This design was run with modified .lib files in place of the original ASAP7 PDK's. Gate delays, capacitances and power were changed (see the excerpt below), so these are not the results of the original ASAP7. The PDK's .lef, .gds and wire RC files are unchanged.

### config.mk
export PLATFORM = asap7
export DESIGN_NAME = line_burst_adapter
export DESIGN_NICKNAME = d
export VERILOG_FILES = /design/src/rtl/line_burst_adapter.sv
export SDC_FILE = /design/constraint.sdc
export NUM_CORES = 1
export LEC_CHECK = 0
export CORE_MARGIN = 2.5
export CORE_UTILIZATION = 25
export CORNER = WC
export DETAILED_ROUTE_END_ITERATION = 10
export DONT_BUFFER_PORTS = 1
export PLACE_DENSITY = 0.44
export SLEW_MARGIN = 20
export SYNTH_ARGS = -nofsm -noshare
export SYNTH_HDL_FRONTEND = slang
export SYNTH_SLANG_ARGS = --single-unit
export WC_NLDM_LIB_FILES = /design/modified/asap7sc7p5t_AO_RVT_SS_nldm_211120.lib /design/modified/asap7sc7p5t_INVBUF_RVT_SS_nldm_220122.lib /design/modified/asap7sc7p5t_OA_RVT_SS_nldm_211120.lib /design/modified/asap7sc7p5t_SIMPLE_RVT_SS_nldm_211120.lib /design/modified/asap7sc7p5t_SEQ_RVT_SS_nldm_220123.lib
### constraint.sdc
# times in ps, capacitances in fF
create_clock -name clk -period 398 [get_ports clk]
set_input_delay 59.7 -clock clk [delete_from_list [all_inputs] [get_ports clk]]
set_output_delay 59.7 -clock clk [all_outputs]
set_load 1 [all_outputs]
### src/rtl/line_burst_adapter.sv
// Cache-line responder: turns one 256-bit line read/write into a fixed
// 4-beat, 64-bit burst on the memory side and pulses line_resp_o when done.
module line_burst_adapter #(
  parameter int LINE_W   = 256,
  parameter int BEAT_W   = 64,
  parameter int BEATS    = 4,
  parameter int OFFSET_W = 5
) (
  input  logic              clk,
  input  logic              rst,
  input  logic              line_read_i,
  input  logic              line_write_i,
  input  logic [31:0]       line_addr_i,
  input  logic [LINE_W-1:0] line_wdata_i,
  output logic [LINE_W-1:0] line_rdata_o,
  output logic              line_resp_o,
  output logic              burst_read_o,
  output logic              burst_write_o,
  output logic [31:0]       burst_addr_o,
  output logic [BEAT_W-1:0] burst_wdata_o,
  input  logic [BEAT_W-1:0] burst_rdata_i,
  input  logic              burst_resp_i
);

  localparam int              CNT_W     = (BEATS > 1) ? $clog2(BEATS) : 1;
  localparam logic [CNT_W-1:0] LAST_BEAT = CNT_W'(BEATS - 1);
  localparam logic [31:0]     ADDR_MASK = ~((32'd1 << OFFSET_W) - 32'd1);

  typedef enum logic [1:0] {IDLE, RD_BURST, WR_BURST, DONE} state_e;

  state_e             state_q, state_d;
  logic [CNT_W-1:0]   cnt_q, cnt_d;
  logic [31:0]        addr_q, addr_d;
  // Shared line buffer: holds write data for writes, assembles beats for reads.
  logic [LINE_W-1:0]  line_q, line_d;
  logic [LINE_W-1:0]  rdata_q, rdata_d;

  always_comb begin
    // NOTE: every variable gets a default first so no path leaves it unassigned (no latch).
    state_d = state_q;
    cnt_d   = cnt_q;
    addr_d  = addr_q;
    line_d  = line_q;
    rdata_d = rdata_q;

    case (state_q)
      IDLE: begin
        if (line_read_i || line_write_i) begin
          addr_d  = line_addr_i & ADDR_MASK;
          line_d  = line_wdata_i;
          cnt_d   = '0;
          state_d = line_read_i ? RD_BURST : WR_BURST;
        end
      end
      RD_BURST: begin
        if (burst_resp_i) begin
          line_d[BEAT_W*cnt_q +: BEAT_W] = burst_rdata_i;
          cnt_d = cnt_q + 1'b1;
          // Publish the whole line at once so line_rdata_o stays stable mid-burst.
          if (cnt_q == LAST_BEAT) begin
            rdata_d = line_d;
            state_d = DONE;
          end
        end
      end
      WR_BURST: begin
        if (burst_resp_i) begin
          cnt_d = cnt_q + 1'b1;
          if (cnt_q == LAST_BEAT) state_d = DONE;
        end
      end
      default: state_d = IDLE;
    endcase
  end

  // NOTE: sequential state uses non-blocking assignments only; always_comb above uses blocking.
  always_ff @(posedge clk) begin
    if (rst) begin
      state_q <= IDLE;
      cnt_q   <= '0;
      addr_q  <= '0;
      line_q  <= '0;
      rdata_q <= '0;
    end else begin
      state_q <= state_d;
      cnt_q   <= cnt_d;
      addr_q  <= addr_d;
      line_q  <= line_d;
      rdata_q <= rdata_d;
    end
  end

  assign burst_read_o  = (state_q == RD_BURST);
  assign burst_write_o = (state_q == WR_BURST);
  assign line_resp_o   = (state_q == DONE);
  assign burst_addr_o  = addr_q;
  assign burst_wdata_o = (state_q == WR_BURST) ? line_q[BEAT_W*cnt_q +: BEAT_W] : '0;
  assign line_rdata_o  = rdata_q;

endmodule

### asap7_excerpts/config.mk
# Some lines of asap7/config.mk
# A value set with ?= is a default, which the design's own settings replace.
export DONT_USE_CELLS          = *x1p*_ASAP7* *xp*_ASAP7*
export DONT_USE_CELLS          += SDF* ICG*
export PLACE_DENSITY ?= 0.60
export MIN_ROUTING_LAYER       ?= M2
export MIN_CLK_ROUTING_LAYER   ?= M4
export MAX_ROUTING_LAYER       ?= M7
### asap7_excerpts/tech.lef
# Some lines of asap7/lef/asap7_tech_1x_201209.lef
LAYER M2
  TYPE ROUTING ;
  DIRECTION HORIZONTAL ;
  WIDTH 0.018 ;
  PITCH 0.045 0.036 ;
END M2
LAYER M3
  TYPE ROUTING ;
  DIRECTION VERTICAL ;
  PITCH 0.036 ;
  WIDTH 0.018 ;
END M3
LAYER M4
  TYPE ROUTING ;
  DIRECTION HORIZONTAL ;
  PITCH 0.048 ;
  WIDTH 0.024 ;
END M4
LAYER M5
  TYPE ROUTING ;
  DIRECTION VERTICAL ;
  PITCH 0.048 ;
  WIDTH 0.024 ;
END M5
LAYER M6
  TYPE ROUTING ;
  DIRECTION HORIZONTAL ;
  PITCH 0.064 ;
  WIDTH 0.032 ;
END M6
LAYER M7
  TYPE ROUTING ;
  DIRECTION VERTICAL ;
  PITCH 0.064 ;
  WIDTH 0.032 ;
  TYPE ROUTING ;
  DIRECTION VERTICAL ;
END M7
# Some lines of asap7/lef/asap7sc7p5t_28_R_1x_220121a.lef
SITE asap7sc7p5t
  CLASS CORE ;
  SIZE 0.054 BY 0.270 ;
END asap7sc7p5t
### asap7_excerpts/setRC.tcl
# Some lines of asap7/setRC.tcl
# Resistance in kohm and capacitance in fF, per um of wire. Final timing uses extracted values instead.
set_layer_rc -layer M2 -resistance 4.62311E-02 -capacitance 1.84542E-01
set_layer_rc -layer M3 -resistance 3.63251E-02 -capacitance 1.53955E-01
set_layer_rc -layer M4 -resistance 2.03083E-02 -capacitance 1.89434E-01
set_layer_rc -layer M5 -resistance 1.93005E-02 -capacitance 1.71593E-01
set_layer_rc -layer M6 -resistance 1.18619E-02 -capacitance 1.76146E-01
set_layer_rc -layer M7 -resistance 1.25311E-02 -capacitance 1.47030E-01
set_wire_rc -signal -resistance 3.23151E-02 -capacitance 1.73323E-01
set_wire_rc -clock -resistance 5.13971E-02 -capacitance 1.44549E-01
### asap7_excerpts/modified/cells.lib
/* modified .lib (not the original values) */
/* An excerpt, not the whole library; the values are the modified ones that the flow read. Cells:
   for some kinds of gate, the type with the most instances after synthesis. Some cells of the worst
   setup path after synthesis are included. Some of that path's arcs have their delay table, with
   only the index points near the path's slews and loads. Further tables are examples, with their
   first few index points only. Units and nominal conditions, the same in each file, are given once.
   Other cells, attributes and tables are omitted. */
/* /design/modified/asap7sc7p5t_AO_RVT_SS_nldm_211120.lib (modified) */
library (asap7sc7p5t_AO_RVT_SS_nldm_211120) {
  delay_model : table_lookup;
  capacitive_load_unit (1,ff);
  leakage_power_unit : "1pW";
  time_unit : "1ps";
  voltage_unit : "1V";
  nom_voltage : 0.63;
  lu_table_template (delay_template_7x7_x1) {
    variable_1 : input_net_transition;
    variable_2 : total_output_net_capacitance;
  }
  cell (AO21x1_ASAP7_75t_R) {
    area : 0.08748;
    leakage_power () {
      value : 1164.77;
    }
    pin (Y) {
      direction : output;
      function : "(A1 * A2) + (B)";
      timing () {
        related_pin : "A1";
        timing_sense : positive_unate;
        timing_type : combinational;
        cell_rise (delay_template_7x7_x1) {
          index_1 ("5, 10");
          index_2 ("0.72, 1.44, 2.88");
          values ( \
            "18.3978, 22.3127, 29.5256", \
            "19.3393, 23.2565, 30.4683" \
          );
        }
      }
    }
    pin (A1) {
      direction : input;
      capacitance : 0.365299;
    }
    pin (A2) {
      direction : input;
      capacitance : 0.375059;
    }
    pin (B) {
      direction : input;
      capacitance : 0.37569;
    }
  }
}
/* /design/modified/asap7sc7p5t_INVBUF_RVT_SS_nldm_220122.lib (modified) */
library (asap7sc7p5t_INVBUF_RVT_SS_nldm_211120) {
  lu_table_template (delay_template_7x7_x1) {
    variable_1 : input_net_transition;
    variable_2 : total_output_net_capacitance;
  }
  power_lut_template (power_template_7x7_x1) {
    variable_1 : input_transition_time;
    variable_2 : total_output_net_capacitance;
  }
  cell (BUFx2_ASAP7_75t_R) {
    area : 0.0729;
    leakage_power () {
      value : 2376.23;
    }
    pin (Y) {
      direction : output;
      function : "A";
      timing () {
        related_pin : "A";
        timing_sense : positive_unate;
        timing_type : combinational;
        cell_fall (delay_template_7x7_x1) {
          index_1 ("10, 20, 40, 80");
          index_2 ("2.88, 5.76, 11.52");
          values ( \
            "20.0449, 24.7123, 33.2533", \
            "22.1881, 26.8492, 35.4054", \
            "26.3408, 30.9834, 39.4509", \
            "33.0701, 37.8913, 46.494" \
          );
        }
      }
      internal_power () {
        related_pin : "A";
        rise_power (power_template_7x7_x1) {
          index_1 ("5, 10");
          index_2 ("1.44, 2.88, 5.76");
          values ( \
            "0.151997, 0.15892, 0.164338", \
            "0.149896, 0.156587, 0.162062" \
          );
        }
      }
    }
    pin (A) {
      direction : input;
      capacitance : 0.34442;
    }
  }
  cell (INVx1_ASAP7_75t_R) {
    area : 0.04374;
    leakage_power () {
      value : 629.371;
    }
    pin (Y) {
      direction : output;
      function : "!A";
      timing () {
        related_pin : "A";
        timing_sense : negative_unate;
        timing_type : combinational;
        cell_rise (delay_template_7x7_x1) {
          index_1 ("5, 10, 20");
          index_2 ("0.72, 1.44");
          values ( \
            "6.7565, 9.94384", \
            "7.95974, 11.1691", \
            "10.3428, 13.6196" \
          );
        }
      }
    }
    pin (A) {
      direction : input;
      capacitance : 0.387773;
    }
  }
}
/* /design/modified/asap7sc7p5t_OA_RVT_SS_nldm_211120.lib (modified) */
library (asap7sc7p5t_OA_RVT_SS_nldm_211120) {
  lu_table_template (delay_template_7x7_x1) {
    variable_1 : input_net_transition;
    variable_2 : total_output_net_capacitance;
  }
  power_lut_template (power_template_7x7_x1) {
    variable_1 : input_transition_time;
    variable_2 : total_output_net_capacitance;
  }
  cell (OA211x2_ASAP7_75t_R) {
    area : 0.11664;
    leakage_power () {
      value : 2918.14;
    }
    pin (Y) {
      direction : output;
      function : "(A1 * B * C) + (A2 * B * C)";
      timing () {
        related_pin : "A2";
        timing_sense : positive_unate;
        timing_type : combinational;
        cell_fall (delay_template_7x7_x1) {
          index_1 ("10, 20");
          index_2 ("1.44, 2.88");
          values ( \
            "30.504, 34.2345", \
            "31.9962, 35.7179" \
          );
        }
      }
      internal_power () {
        related_pin : "C";
        when : "(!A1 * A2 * B)";
        rise_power (power_template_7x7_x1) {
          index_1 ("5, 10");
          index_2 ("1.44, 2.88, 5.76");
          values ( \
            "0.157182, 0.161301, 0.167158", \
            "0.156443, 0.160574, 0.166486" \
          );
        }
      }
    }
    pin (A1) {
      direction : input;
      capacitance : 0.443468;
    }
    pin (A2) {
      direction : input;
      capacitance : 0.471775;
    }
    pin (B) {
      direction : input;
      capacitance : 0.357643;
    }
    pin (C) {
      direction : input;
      capacitance : 0.367653;
    }
  }
  cell (OA21x2_ASAP7_75t_R) {
    area : 0.10206;
    pin (Y) {
      direction : output;
      function : "(A1 * B) + (A2 * B)";
      timing () {
        related_pin : "A2";
        timing_sense : positive_unate;
        timing_type : combinational;
        cell_fall (delay_template_7x7_x1) {
          index_1 ("10, 20");
          index_2 ("1.44, 2.88");
          values ( \
            "22.882, 26.1115", \
            "24.5508, 27.7833" \
          );
        }
      }
    }
    pin (A1) {
      direction : input;
      capacitance : 0.502745;
    }
    pin (A2) {
      direction : input;
      capacitance : 0.532066;
    }
    pin (B) {
      direction : input;
      capacitance : 0.520976;
    }
  }
}
/* /design/modified/asap7sc7p5t_SIMPLE_RVT_SS_nldm_211120.lib (modified) */
library (asap7sc7p5t_SIMPLE_RVT_SS_nldm_211120) {
  lu_table_template (delay_template_7x7_x1) {
    variable_1 : input_net_transition;
    variable_2 : total_output_net_capacitance;
  }
  cell (AND4x1_ASAP7_75t_R) {
    area : 0.10206;
    leakage_power () {
      value : 1203.56;
    }
    pin (Y) {
      direction : output;
      function : "(A * B * C * D)";
      timing () {
        related_pin : "A";
        timing_sense : positive_unate;
        timing_type : combinational;
        cell_rise (delay_template_7x7_x1) {
          index_1 ("5, 10, 20");
          index_2 ("0.72, 1.44");
          values ( \
            "34.8726, 40.6705", \
            "35.7969, 41.5741", \
            "37.8856, 43.6679" \
          );
        }
      }
    }
    pin (A) {
      direction : input;
      capacitance : 0.370551;
    }
    pin (B) {
      direction : input;
      capacitance : 0.34233;
    }
    pin (C) {
      direction : input;
      capacitance : 0.339897;
    }
    pin (D) {
      direction : input;
      capacitance : 0.352742;
    }
  }
  cell (NAND2x1_ASAP7_75t_R) {
    area : 0.08748;
    leakage_power () {
      value : 958.706;
    }
    pin (Y) {
      direction : output;
      function : "(!A) + (!B)";
      timing () {
        related_pin : "A";
        timing_sense : negative_unate;
        timing_type : combinational;
        cell_rise (delay_template_7x7_x1) {
          index_1 ("5, 10, 20");
          index_2 ("0.72, 1.44");
          values ( \
            "14.0395, 18.4912", \
            "15.5816, 20.0715", \
            "18.8996, 23.3623" \
          );
        }
      }
    }
    pin (A) {
      direction : input;
      capacitance : 0.712172;
    }
    pin (B) {
      direction : input;
      capacitance : 0.711822;
    }
  }
  cell (NOR2x1_ASAP7_75t_R) {
    area : 0.08748;
    leakage_power () {
      value : 1920.59;
    }
    pin (Y) {
      direction : output;
      function : "(!A * !B)";
      timing () {
        related_pin : "A";
        timing_sense : negative_unate;
        timing_type : combinational;
        cell_rise (delay_template_7x7_x1) {
          index_1 ("5, 10, 20");
          index_2 ("0.72, 1.44");
          values ( \
            "8.50627, 11.3428", \
            "9.50185, 12.3595", \
            "11.2253, 14.1043" \
          );
        }
      }
    }
    pin (A) {
      direction : input;
      capacitance : 0.902597;
    }
    pin (B) {
      direction : input;
      capacitance : 0.917428;
    }
  }
  cell (OR5x1_ASAP7_75t_R) {
    area : 0.11664;
    leakage_power () {
      value : 968.984;
    }
    pin (Y) {
      direction : output;
      function : "(A) + (B) + (C) + (D) + (E)";
      timing () {
        related_pin : "A";
        timing_sense : positive_unate;
        timing_type : combinational;
        cell_rise (delay_template_7x7_x1) {
          index_1 ("5, 10, 20");
          index_2 ("0.72, 1.44");
          values ( \
            "13.2965, 16.1481", \
            "14.303, 17.1572", \
            "16.4204, 19.2605" \
          );
        }
      }
    }
    pin (A) {
      direction : input;
      capacitance : 0.338141;
    }
    pin (B) {
      direction : input;
      capacitance : 0.304317;
    }
    pin (C) {
      direction : input;
      capacitance : 0.303236;
    }
    pin (D) {
      direction : input;
      capacitance : 0.304132;
    }
    pin (E) {
      direction : input;
      capacitance : 0.330169;
    }
  }
  cell (TIELOx1_ASAP7_75t_R) {
    area : 0.04374;
    leakage_power () {
      value : 1.57306;
    }
    pin (L) {
      direction : output;
      function : "0";
    }
  }
  cell (XNOR2x2_ASAP7_75t_R) {
    area : 0.16038;
    leakage_power () {
      value : 2328.77;
    }
    pin (Y) {
      direction : output;
      function : "(A * B) + (!A * !B)";
      timing () {
        related_pin : "A";
        timing_sense : positive_unate;
        timing_type : combinational;
        when : "B";
        cell_rise (delay_template_7x7_x1) {
          index_1 ("5, 10");
          index_2 ("1.44, 2.88");
          values ( \
            "30.6146, 36.2645", \
            "31.8851, 37.5371" \
          );
        }
      }
    }
    pin (A) {
      direction : input;
      capacitance : 0.667621;
    }
    pin (B) {
      direction : input;
      capacitance : 0.635505;
    }
  }
}
/* /design/modified/asap7sc7p5t_SEQ_RVT_SS_nldm_220123.lib (modified) */
library (asap7sc7p5t_SEQ_RVT_SS_nldm_220123) {
  lu_table_template (delay_template_7x7) {
    variable_1 : input_net_transition;
    variable_2 : total_output_net_capacitance;
  }
  power_lut_template (passive_power_template_7x1) {
    variable_1 : input_transition_time;
  }
  cell (DFFHQNx1_ASAP7_75t_R) {
    area : 0.2916;
    leakage_power () {
      value : 3588.99;
    }
    pin (QN) {
      direction : output;
      function : "IQN";
      timing () {
        related_pin : "CLK";
        timing_sense : non_unate;
        timing_type : rising_edge;
        cell_fall (delay_template_7x7) {
          index_1 ("5, 10");
          index_2 ("0.72, 1.44");
          values ( \
            "40.6765, 45.5784", \
            "41.7462, 46.6455" \
          );
        }
      }
    }
    pin (CLK) {
      direction : input;
      capacitance : 0.312647;
      internal_power () {
        when : "(!D * !QN)";
        fall_power (passive_power_template_7x1) {
          index_1 ("5, 10, 20");
          values ( \
            "0.559614, 0.557007, 0.551926" \
          );
        }
      }
    }
    pin (D) {
      direction : input;
      capacitance : 0.367308;
    }
    ff (IQN,IQNN) {
      clocked_on : "CLK";
      next_state : "!D";
    }
  }
}
The following results are with the modified .lib, not the original.
---- Yosys cells after proc, flatten, opt, wreduce, memory -nomap -nowiden ----
Cells that the tools add are included.
cells by class
  multipliers ............................. 0
  shift operators ......................... 3
  add/subtract/negate cells ............... 2
  div/mod/pow operators ................... 0
  bitwise gates (word level) .............. 0
  multiplexer cells ....................... 13
  equality and inequality tests ........... 8
  reduce and logical (&&, ||, !) cells .... 10
  $lt $le $gt $ge ......................... 0
operators with widths
  cell                       number
  $mux 256                   2
  $pmux 256 s2               1
  $bwmux 256                 1
  $shift 64x34->256 const A  1
  $shiftx 256x9->64          1
  $shiftx 64x34->256         1
  $mux 64                    1
  $neg 8->34                 1
  $mux 2                     6
  $reduce_and 3->1           4
  $pmux 2 s2                 2
  $eq 2x2->1 const B         3
  $ne 2x1->1 const B         3
  $reduce_bool 2->1          2
  $add 2x1->2 const B        1
  $eq 2x1->1 const B         1
  $logic_not 2->1            1
  $ne 2x2->1 const B         1
  $reduce_and 2->1           1
  $reduce_or 2->1            1
  $logic_or 1x1->1           1
storage, ports and cells
  output and inout port bits .............. 355
  flip-flop bits (word level) ............. 543
  bits of input ports ..................... 357
  bits in writable memories ............... 0
  logic and storage cells ................. 41
  bits in latches ......................... 0
  ROM bits ................................ 0
  memories kept ........................... 0

---- Logic depth before layout (Yosys ltp) ----
  depth in word-level cells ............... 5
  depth in mapped cells ................... 9
  mapped depth without buffers ............ 5

---- Worst setup path after synthesis ----
Ideal clock, no wire load.
  path kind ............................... register -> output
  start point ............................. register cnt_q[0]
  end point ............................... output burst_wdata_o[10]
  stages on the path, launching flop included .. 7
  arrival time ............................ 186.8 ps
  buffers on the path ..................... 4
  required time ........................... 338.3 ps
  path slack .............................. 151.5 ps
  cells stage by stage .................... DFFHQNx1 > BUFx2 > BUFx2 > BUFx2 > BUFx2 > OA211x2 > OA21x2
on the way
  cells in the longest elaborated chain, start to end .. 2
ends and longest elaborated chain
  item                      RTL line  source
  start: declaration        32        logic [CNT_W-1:0] cnt_q, cnt_d;
  start signal: assignment  86        cnt_q <= cnt_d;
  $shiftx 256x9->64         97        assign burst_wdata_o = (state_q == WR_BURST) ? line_q[BEAT_W*cnt_q +: BEAT_W] : '0;
  $mux 64                   97
  end: declaration          20        output logic [BEAT_W-1:0] burst_wdata_o,
No other way between the ends.

---- Worst setup path in the final report ----
  start point ............................. register cnt_q[1]
  end point ............................... output burst_wdata_o[15]
Same word-level chain as after synthesis.

---- Cells and area after synthesis, for the excerpt's cell types ----
instances and area
  cell type                      number  area of all instances (sq um)
  OA211x2                        607     70.800
  DFFHQNx1                       543     158.339
  INVx1                          481     21.039
  BUFx2                          383     27.921
  NAND2x1                        259     22.657
  OR5x1                          192     22.395
  AO21x1                         158     13.822
  OA21x2                         69      7.042
  AND4x1                         65      6.634
  NOR2x1                         2       0.175
  XNOR2x2                        1       0.160
  TIELOx1                        1       0.044
  types not in the excerpt (17)  842     112.076
  total                          3603    463.105

---- Worst setup path after synthesis, arc by arc ----
Ideal clock, no wire load.
start of the path
  path kind ............................... register -> output
  clock arrival at the launching flip-flop .. 0.0 ps
arcs
  cell type  timing arc  edges         input transition (ps)  fanout  output load (fF)  arc delay (ps)
  DFFHQNx1   CLK -> QN   rise -> fall  0.0                    3       1.06              41.9
  BUFx2      A -> Y      fall -> fall  20.7                   10      4.38              24.8
  BUFx2      A -> Y      fall -> fall  17.1                   10      3.46              22.5
  BUFx2      A -> Y      fall -> fall  14.5                   10      3.50              22.0
  BUFx2      A -> Y      fall -> fall  14.6                   10      4.71              24.0
  OA211x2    A2 -> Y     fall -> fall  18.0                   1       0.53              29.4
  OA21x2     A2 -> Y     fall -> fall  12.1                   1       1.00              22.2
at the end point
  arrival time ............................ 186.8 ps
  required time ........................... 338.3 ps
  path slack .............................. 151.5 ps

The following results are with the modified .lib, not the original.
==> impl_summary.log <==
INFO  metric run_status = finished clean
INFO  metric setup_repair_after_global_routing_missed_its_margin = yes
INFO  metric synth-adder-area-share = 0
INFO  metric irDropWorstVdd = 5.802 mV
INFO  metric post-route-drc-count = 0
INFO  metric cts_max_level = 2
INFO  metric fillerInstances = 8,063
INFO  metric num_rows = 158
INFO  metric post_cts.repair.setup_buffers = 0
INFO  metric setup.reg_to_reg.worst_slack = 70 ps
INFO  metric synthSimpleGateAreaFrac = 0.1145
INFO  metric finalCritPeriodShare = 0.9769
INFO  metric port-buffer-count = 0
INFO  metric final-setup-viol-count = 0
INFO  metric detail_route.first_pass.iterations = 4
INFO  metric drt_wl_total = between 15,000 and 20,000 um
INFO  metric post_drt_via_cell_ratio = 9.196
INFO  metric criticalPathCategory = flop to output port
INFO  metric post-synth-top-area-fraction = 0.3419
INFO  metric crit_required = 338 ps
INFO  metric synth_seq_area_share = 0.3419
INFO  metric crit_arrival = 329 ps
INFO  metric dp_wirelength = 12,860 um
INFO  metric share_of_async_settable_or_async_resettable_flops_after_synthesis = 0
INFO  metric ant_nets = 0
INFO  metric critPathTopFamily = flip-flops
INFO  metric synth_compound_gate_area_share = 0.3678
INFO  metric ant_diodes = 0
INFO  metric die_area = 0.002308 mm^2
INFO  metric cp-start-kind = flop
INFO  metric design.core.area = roughly 0.0018 mm^2
INFO  metric finalWorstPathRequiredPeriod = between 300 and 400 ps
INFO  metric synth_seq_cells = 543
INFO  metric drive_above_1_share = 0.3397
INFO  metric critPathBufInv = 1
INFO  metric cts_inserted_buffers = 45
INFO  metric worst_path_max_delay_cell = DFFHQNx3_ASAP7_75t_R
INFO  metric tritoncts_clock_tree = built
INFO  metric leftover_overflow_at_the_end_of_global_routing = 0
INFO  metric via_count_of_the_first_global_routing_pass = a little over 30,000
INFO  metric finalClockSkew = 5.566 ps
INFO  metric area_growth_from_synthesis_to_final_layout = 3.598%
INFO  metric critical_path_cell_by_cell = BUFx6f -> OA211x2 -> OA21x2
INFO  metric io_pins = 712
INFO  metric grt_max_degree = 100
INFO  metric synth-xor-area-share = 0.0003463
INFO  metric postSynthAreaPerCell = 0.1285 um^2
INFO  metric max_slew_violation_count = 0
INFO  metric hold_path.class = primary input to flop
INFO  metric grt_pass1_wl = 24,200 um
INFO  metric critical_path_peak_fanout = 74
INFO  metric worstMarginPinSlew = 233.1 ps
INFO  metric avgRoutedWirePerCell = roughly 4.7 um
INFO  metric fp.dieH = 48.04 um
INFO  metric hold_viol = 0
INFO  metric design.final.nets = 3,773
INFO  metric power_per_cell_area = ~8700 mW/mm^2
INFO  metric setup-tns-final = 0 ps
INFO  metric p_leak = 7011 nW
INFO  metric initial_utilization = 0.2526
INFO  metric die_x = 48.04 um
INFO  metric clkSinkCount = 543
INFO  metric synth_ff_type = DFFHQNx1_ASAP7_75t_R
INFO  metric report.power.total = 4.156 mW
INFO  metric number_of_max_capacitance_violations_reported = 0
INFO  metric synth_largest_area_cell = DFFHQNx1_ASAP7_75t_R
INFO  metric worst_setup_hold_path_clk_slew = 10 ps
INFO  metric synthTopCellsByArea = DFFHQNx1_ASAP7_75t_R, OA211x2_ASAP7_75t_R, OAI22x1_ASAP7_75t_R
INFO  metric yosysWarnings = 1
INFO  metric clk_path_buf_depth = 3
INFO  metric synth_area = between 400 and 500 um^2
INFO  metric post_synth_inst_count = 3,603
INFO  metric clock_tree.root_cell = BUFx16f_ASAP7_75t_R
INFO  metric largest_family_of_logic_cells_by_synthesized_area = compound AO/OA/AOI/OAI gates
INFO  metric maxSlewHeadroom = 0.2716
INFO  metric first_iter_violations = 821
INFO  metric critPathCaptureType = output port
INFO  metric route.vias.total = ~35,000
INFO  metric clock.fmax = 2.572 GHz
INFO  metric netlist-cell-type-count = 29
INFO  metric global_route.usage.total = 0.08852
INFO  metric gp_congestion = 0.5544
INFO  metric cp_slowest_stage_delay = 94 ps
INFO  metric clk-insertion-delay-late = 65 ps
==> path summary, 6_finish.rpt <==
kind                       endpoint  cells past startpoint              from
setup / recovery  burst_wdata_o[15]                      3          cnt_q[1]
hold reg to reg         line_q[142]                      1       line_q[142]
setup reg to reg         line_q[95]                      7          cnt_q[0]
hold / removal           line_q[65]                      2  line_wdata_i[65]
==> power breakdown <==
part	total, mW	leakage [nW]	internal, mW	switching, mW
Clock	1.59	667	1.16	0.434
Combinational	0.712	4700	0.335	0.372
Sequential	1.85	1650	1.77	0.0811
==> per-layer routing <==
| layer | up-vias | routed length (um) | track usage |
|---|---|---|---|
| M1 | 12400 | - | - |
| M2 | 20180 | 6951 | 0.1944 |
| M3 | 2286 | 8037 | 0.1664 |
| M4 | 476 | 2200 | 0.04693 |
| M5 | 4 | 867 | 0.02670 |
| M6 | 0 | 0 | 0 |
| M7 | - | 0 | 0 |
==> area by class of cell <==
class / count / area [um^2] / share of cell area
Tap cell: 396 / 11.55 / 0.02407
Timing Repair Buffer: 396 / 39.60 / 0.08254
Inverter: 483 / 21.43 / 0.04467
Tie cell: 5 / 0.2187 / 0.0004558
Clock buffer: 58 / 22.82 / 0.04756
Sequential cell: 543 / 158.4 / 0.3302
Multi-Input combinational cell: 1942 / 223.7 / 0.4662
Clock inverter: 20 / 2.056 / 0.004285
==> registers in the layout (all words and copies together), names as in the netlist <==
name and count:
burst_addr_o 27, cnt_q 2, line_q 256, line_rdata_o 256, state_q 2
==> placed cells by master, fill, tap and decap left out, types with 5 or more instances in the layout <==
cell type / instances
BUFx16f_ASAP7_75t_R: 8
OA211x2_ASAP7_75t_R: 607
NAND2x1_ASAP7_75t_R: 256
INVx1_ASAP7_75t_R: 477
DFFHQNx1_ASAP7_75t_R: 540
AOI211x1_ASAP7_75t_R: 64
TIELOx1_ASAP7_75t_R: 5
BUFx6f_ASAP7_75t_R: 133
AND4x1_ASAP7_75t_R: 65
BUFx4f_ASAP7_75t_R: 5
AO21x1_ASAP7_75t_R: 157
BUFx24_ASAP7_75t_R: 47
OAI22x1_ASAP7_75t_R: 256
OA21x2_ASAP7_75t_R: 69
OR5x1_ASAP7_75t_R: 192
OAI21x1_ASAP7_75t_R: 256
INVx3_ASAP7_75t_R: 16
BUFx2_ASAP7_75t_R: 259
==> through the flow <==
stage	setup WS, ps	utilization	hold WS [ps]	cell area (um^2)	cells
final	9.184	0.2616	10.50	479.8	3843
after global routing	-1.670	0.2616	4.406	479.8	3843
after CTS	16.45	0.2609	0.7590	478.5	3840
after detailed placement	69.33	0.2371	43.73	434.8	3504
after global placement	71.10	0.2371	43.29	434.8	3504
after floorplan	151.5	-	42.36	463.3	3607
==> Yosys cell counts, types with 2 or more instances <==
| cell | instances |
|---|---|
| OA21x2_ASAP7_75t_R | 69 |
| OAI21x1_ASAP7_75t_R | 256 |
| OR2x2_ASAP7_75t_R | 2 |
| INVx1_ASAP7_75t_R | 481 |
| NAND2x1_ASAP7_75t_R | 259 |
| AND2x2_ASAP7_75t_R | 2 |
| BUFx4f_ASAP7_75t_R | 10 |
| BUFx12f_ASAP7_75t_R | 19 |
| BUFx6f_ASAP7_75t_R | 112 |
| BUFx3_ASAP7_75t_R | 110 |
| OA211x2_ASAP7_75t_R | 607 |
| DFFHQNx1_ASAP7_75t_R | 543 |
| OAI22x1_ASAP7_75t_R | 256 |
| OR4x1_ASAP7_75t_R | 2 |
| BUFx2_ASAP7_75t_R | 383 |
| AND3x1_ASAP7_75t_R | 3 |
| OR5x1_ASAP7_75t_R | 192 |
| AND4x1_ASAP7_75t_R | 65 |
| AOI211x1_ASAP7_75t_R | 64 |
| AO21x1_ASAP7_75t_R | 158 |
| NOR2x1_ASAP7_75t_R | 2 |
==> worst reg2reg max path, stage delays in order, from the launching register on <==
cell and delay [ps]:
DFFHQNx3_ASAP7_75t_R 66, INVx4_ASAP7_75t_R 30, BUFx6f_ASAP7_75t_R 37, NAND2x1_ASAP7_75t_R 16
BUFx6f_ASAP7_75t_R 19, BUFx6f_ASAP7_75t_R 41, OA211x2_ASAP7_75t_R 91, OAI22x1_ASAP7_75t_R 11
==> logic make-up (layout without fill, tap and decap cells) <==
group,Yosys count,count (layout)
DFF,543,543
buffers and inverters,1117,957
AOI/OAI and AO/OA,1412,1412
other,1,5
xor gates and xnor gates,1,1
and+or+nand+nor,529,529
==> what timing repair did <==
action	4_1_cts	5_1_grt
endpoints found under the hold margin	262	0
endpoints found under the setup margin	0	6
hold buffers	258	0
resized for setup	0	4
No activity file was read; power rests on OpenSTA's default activity.
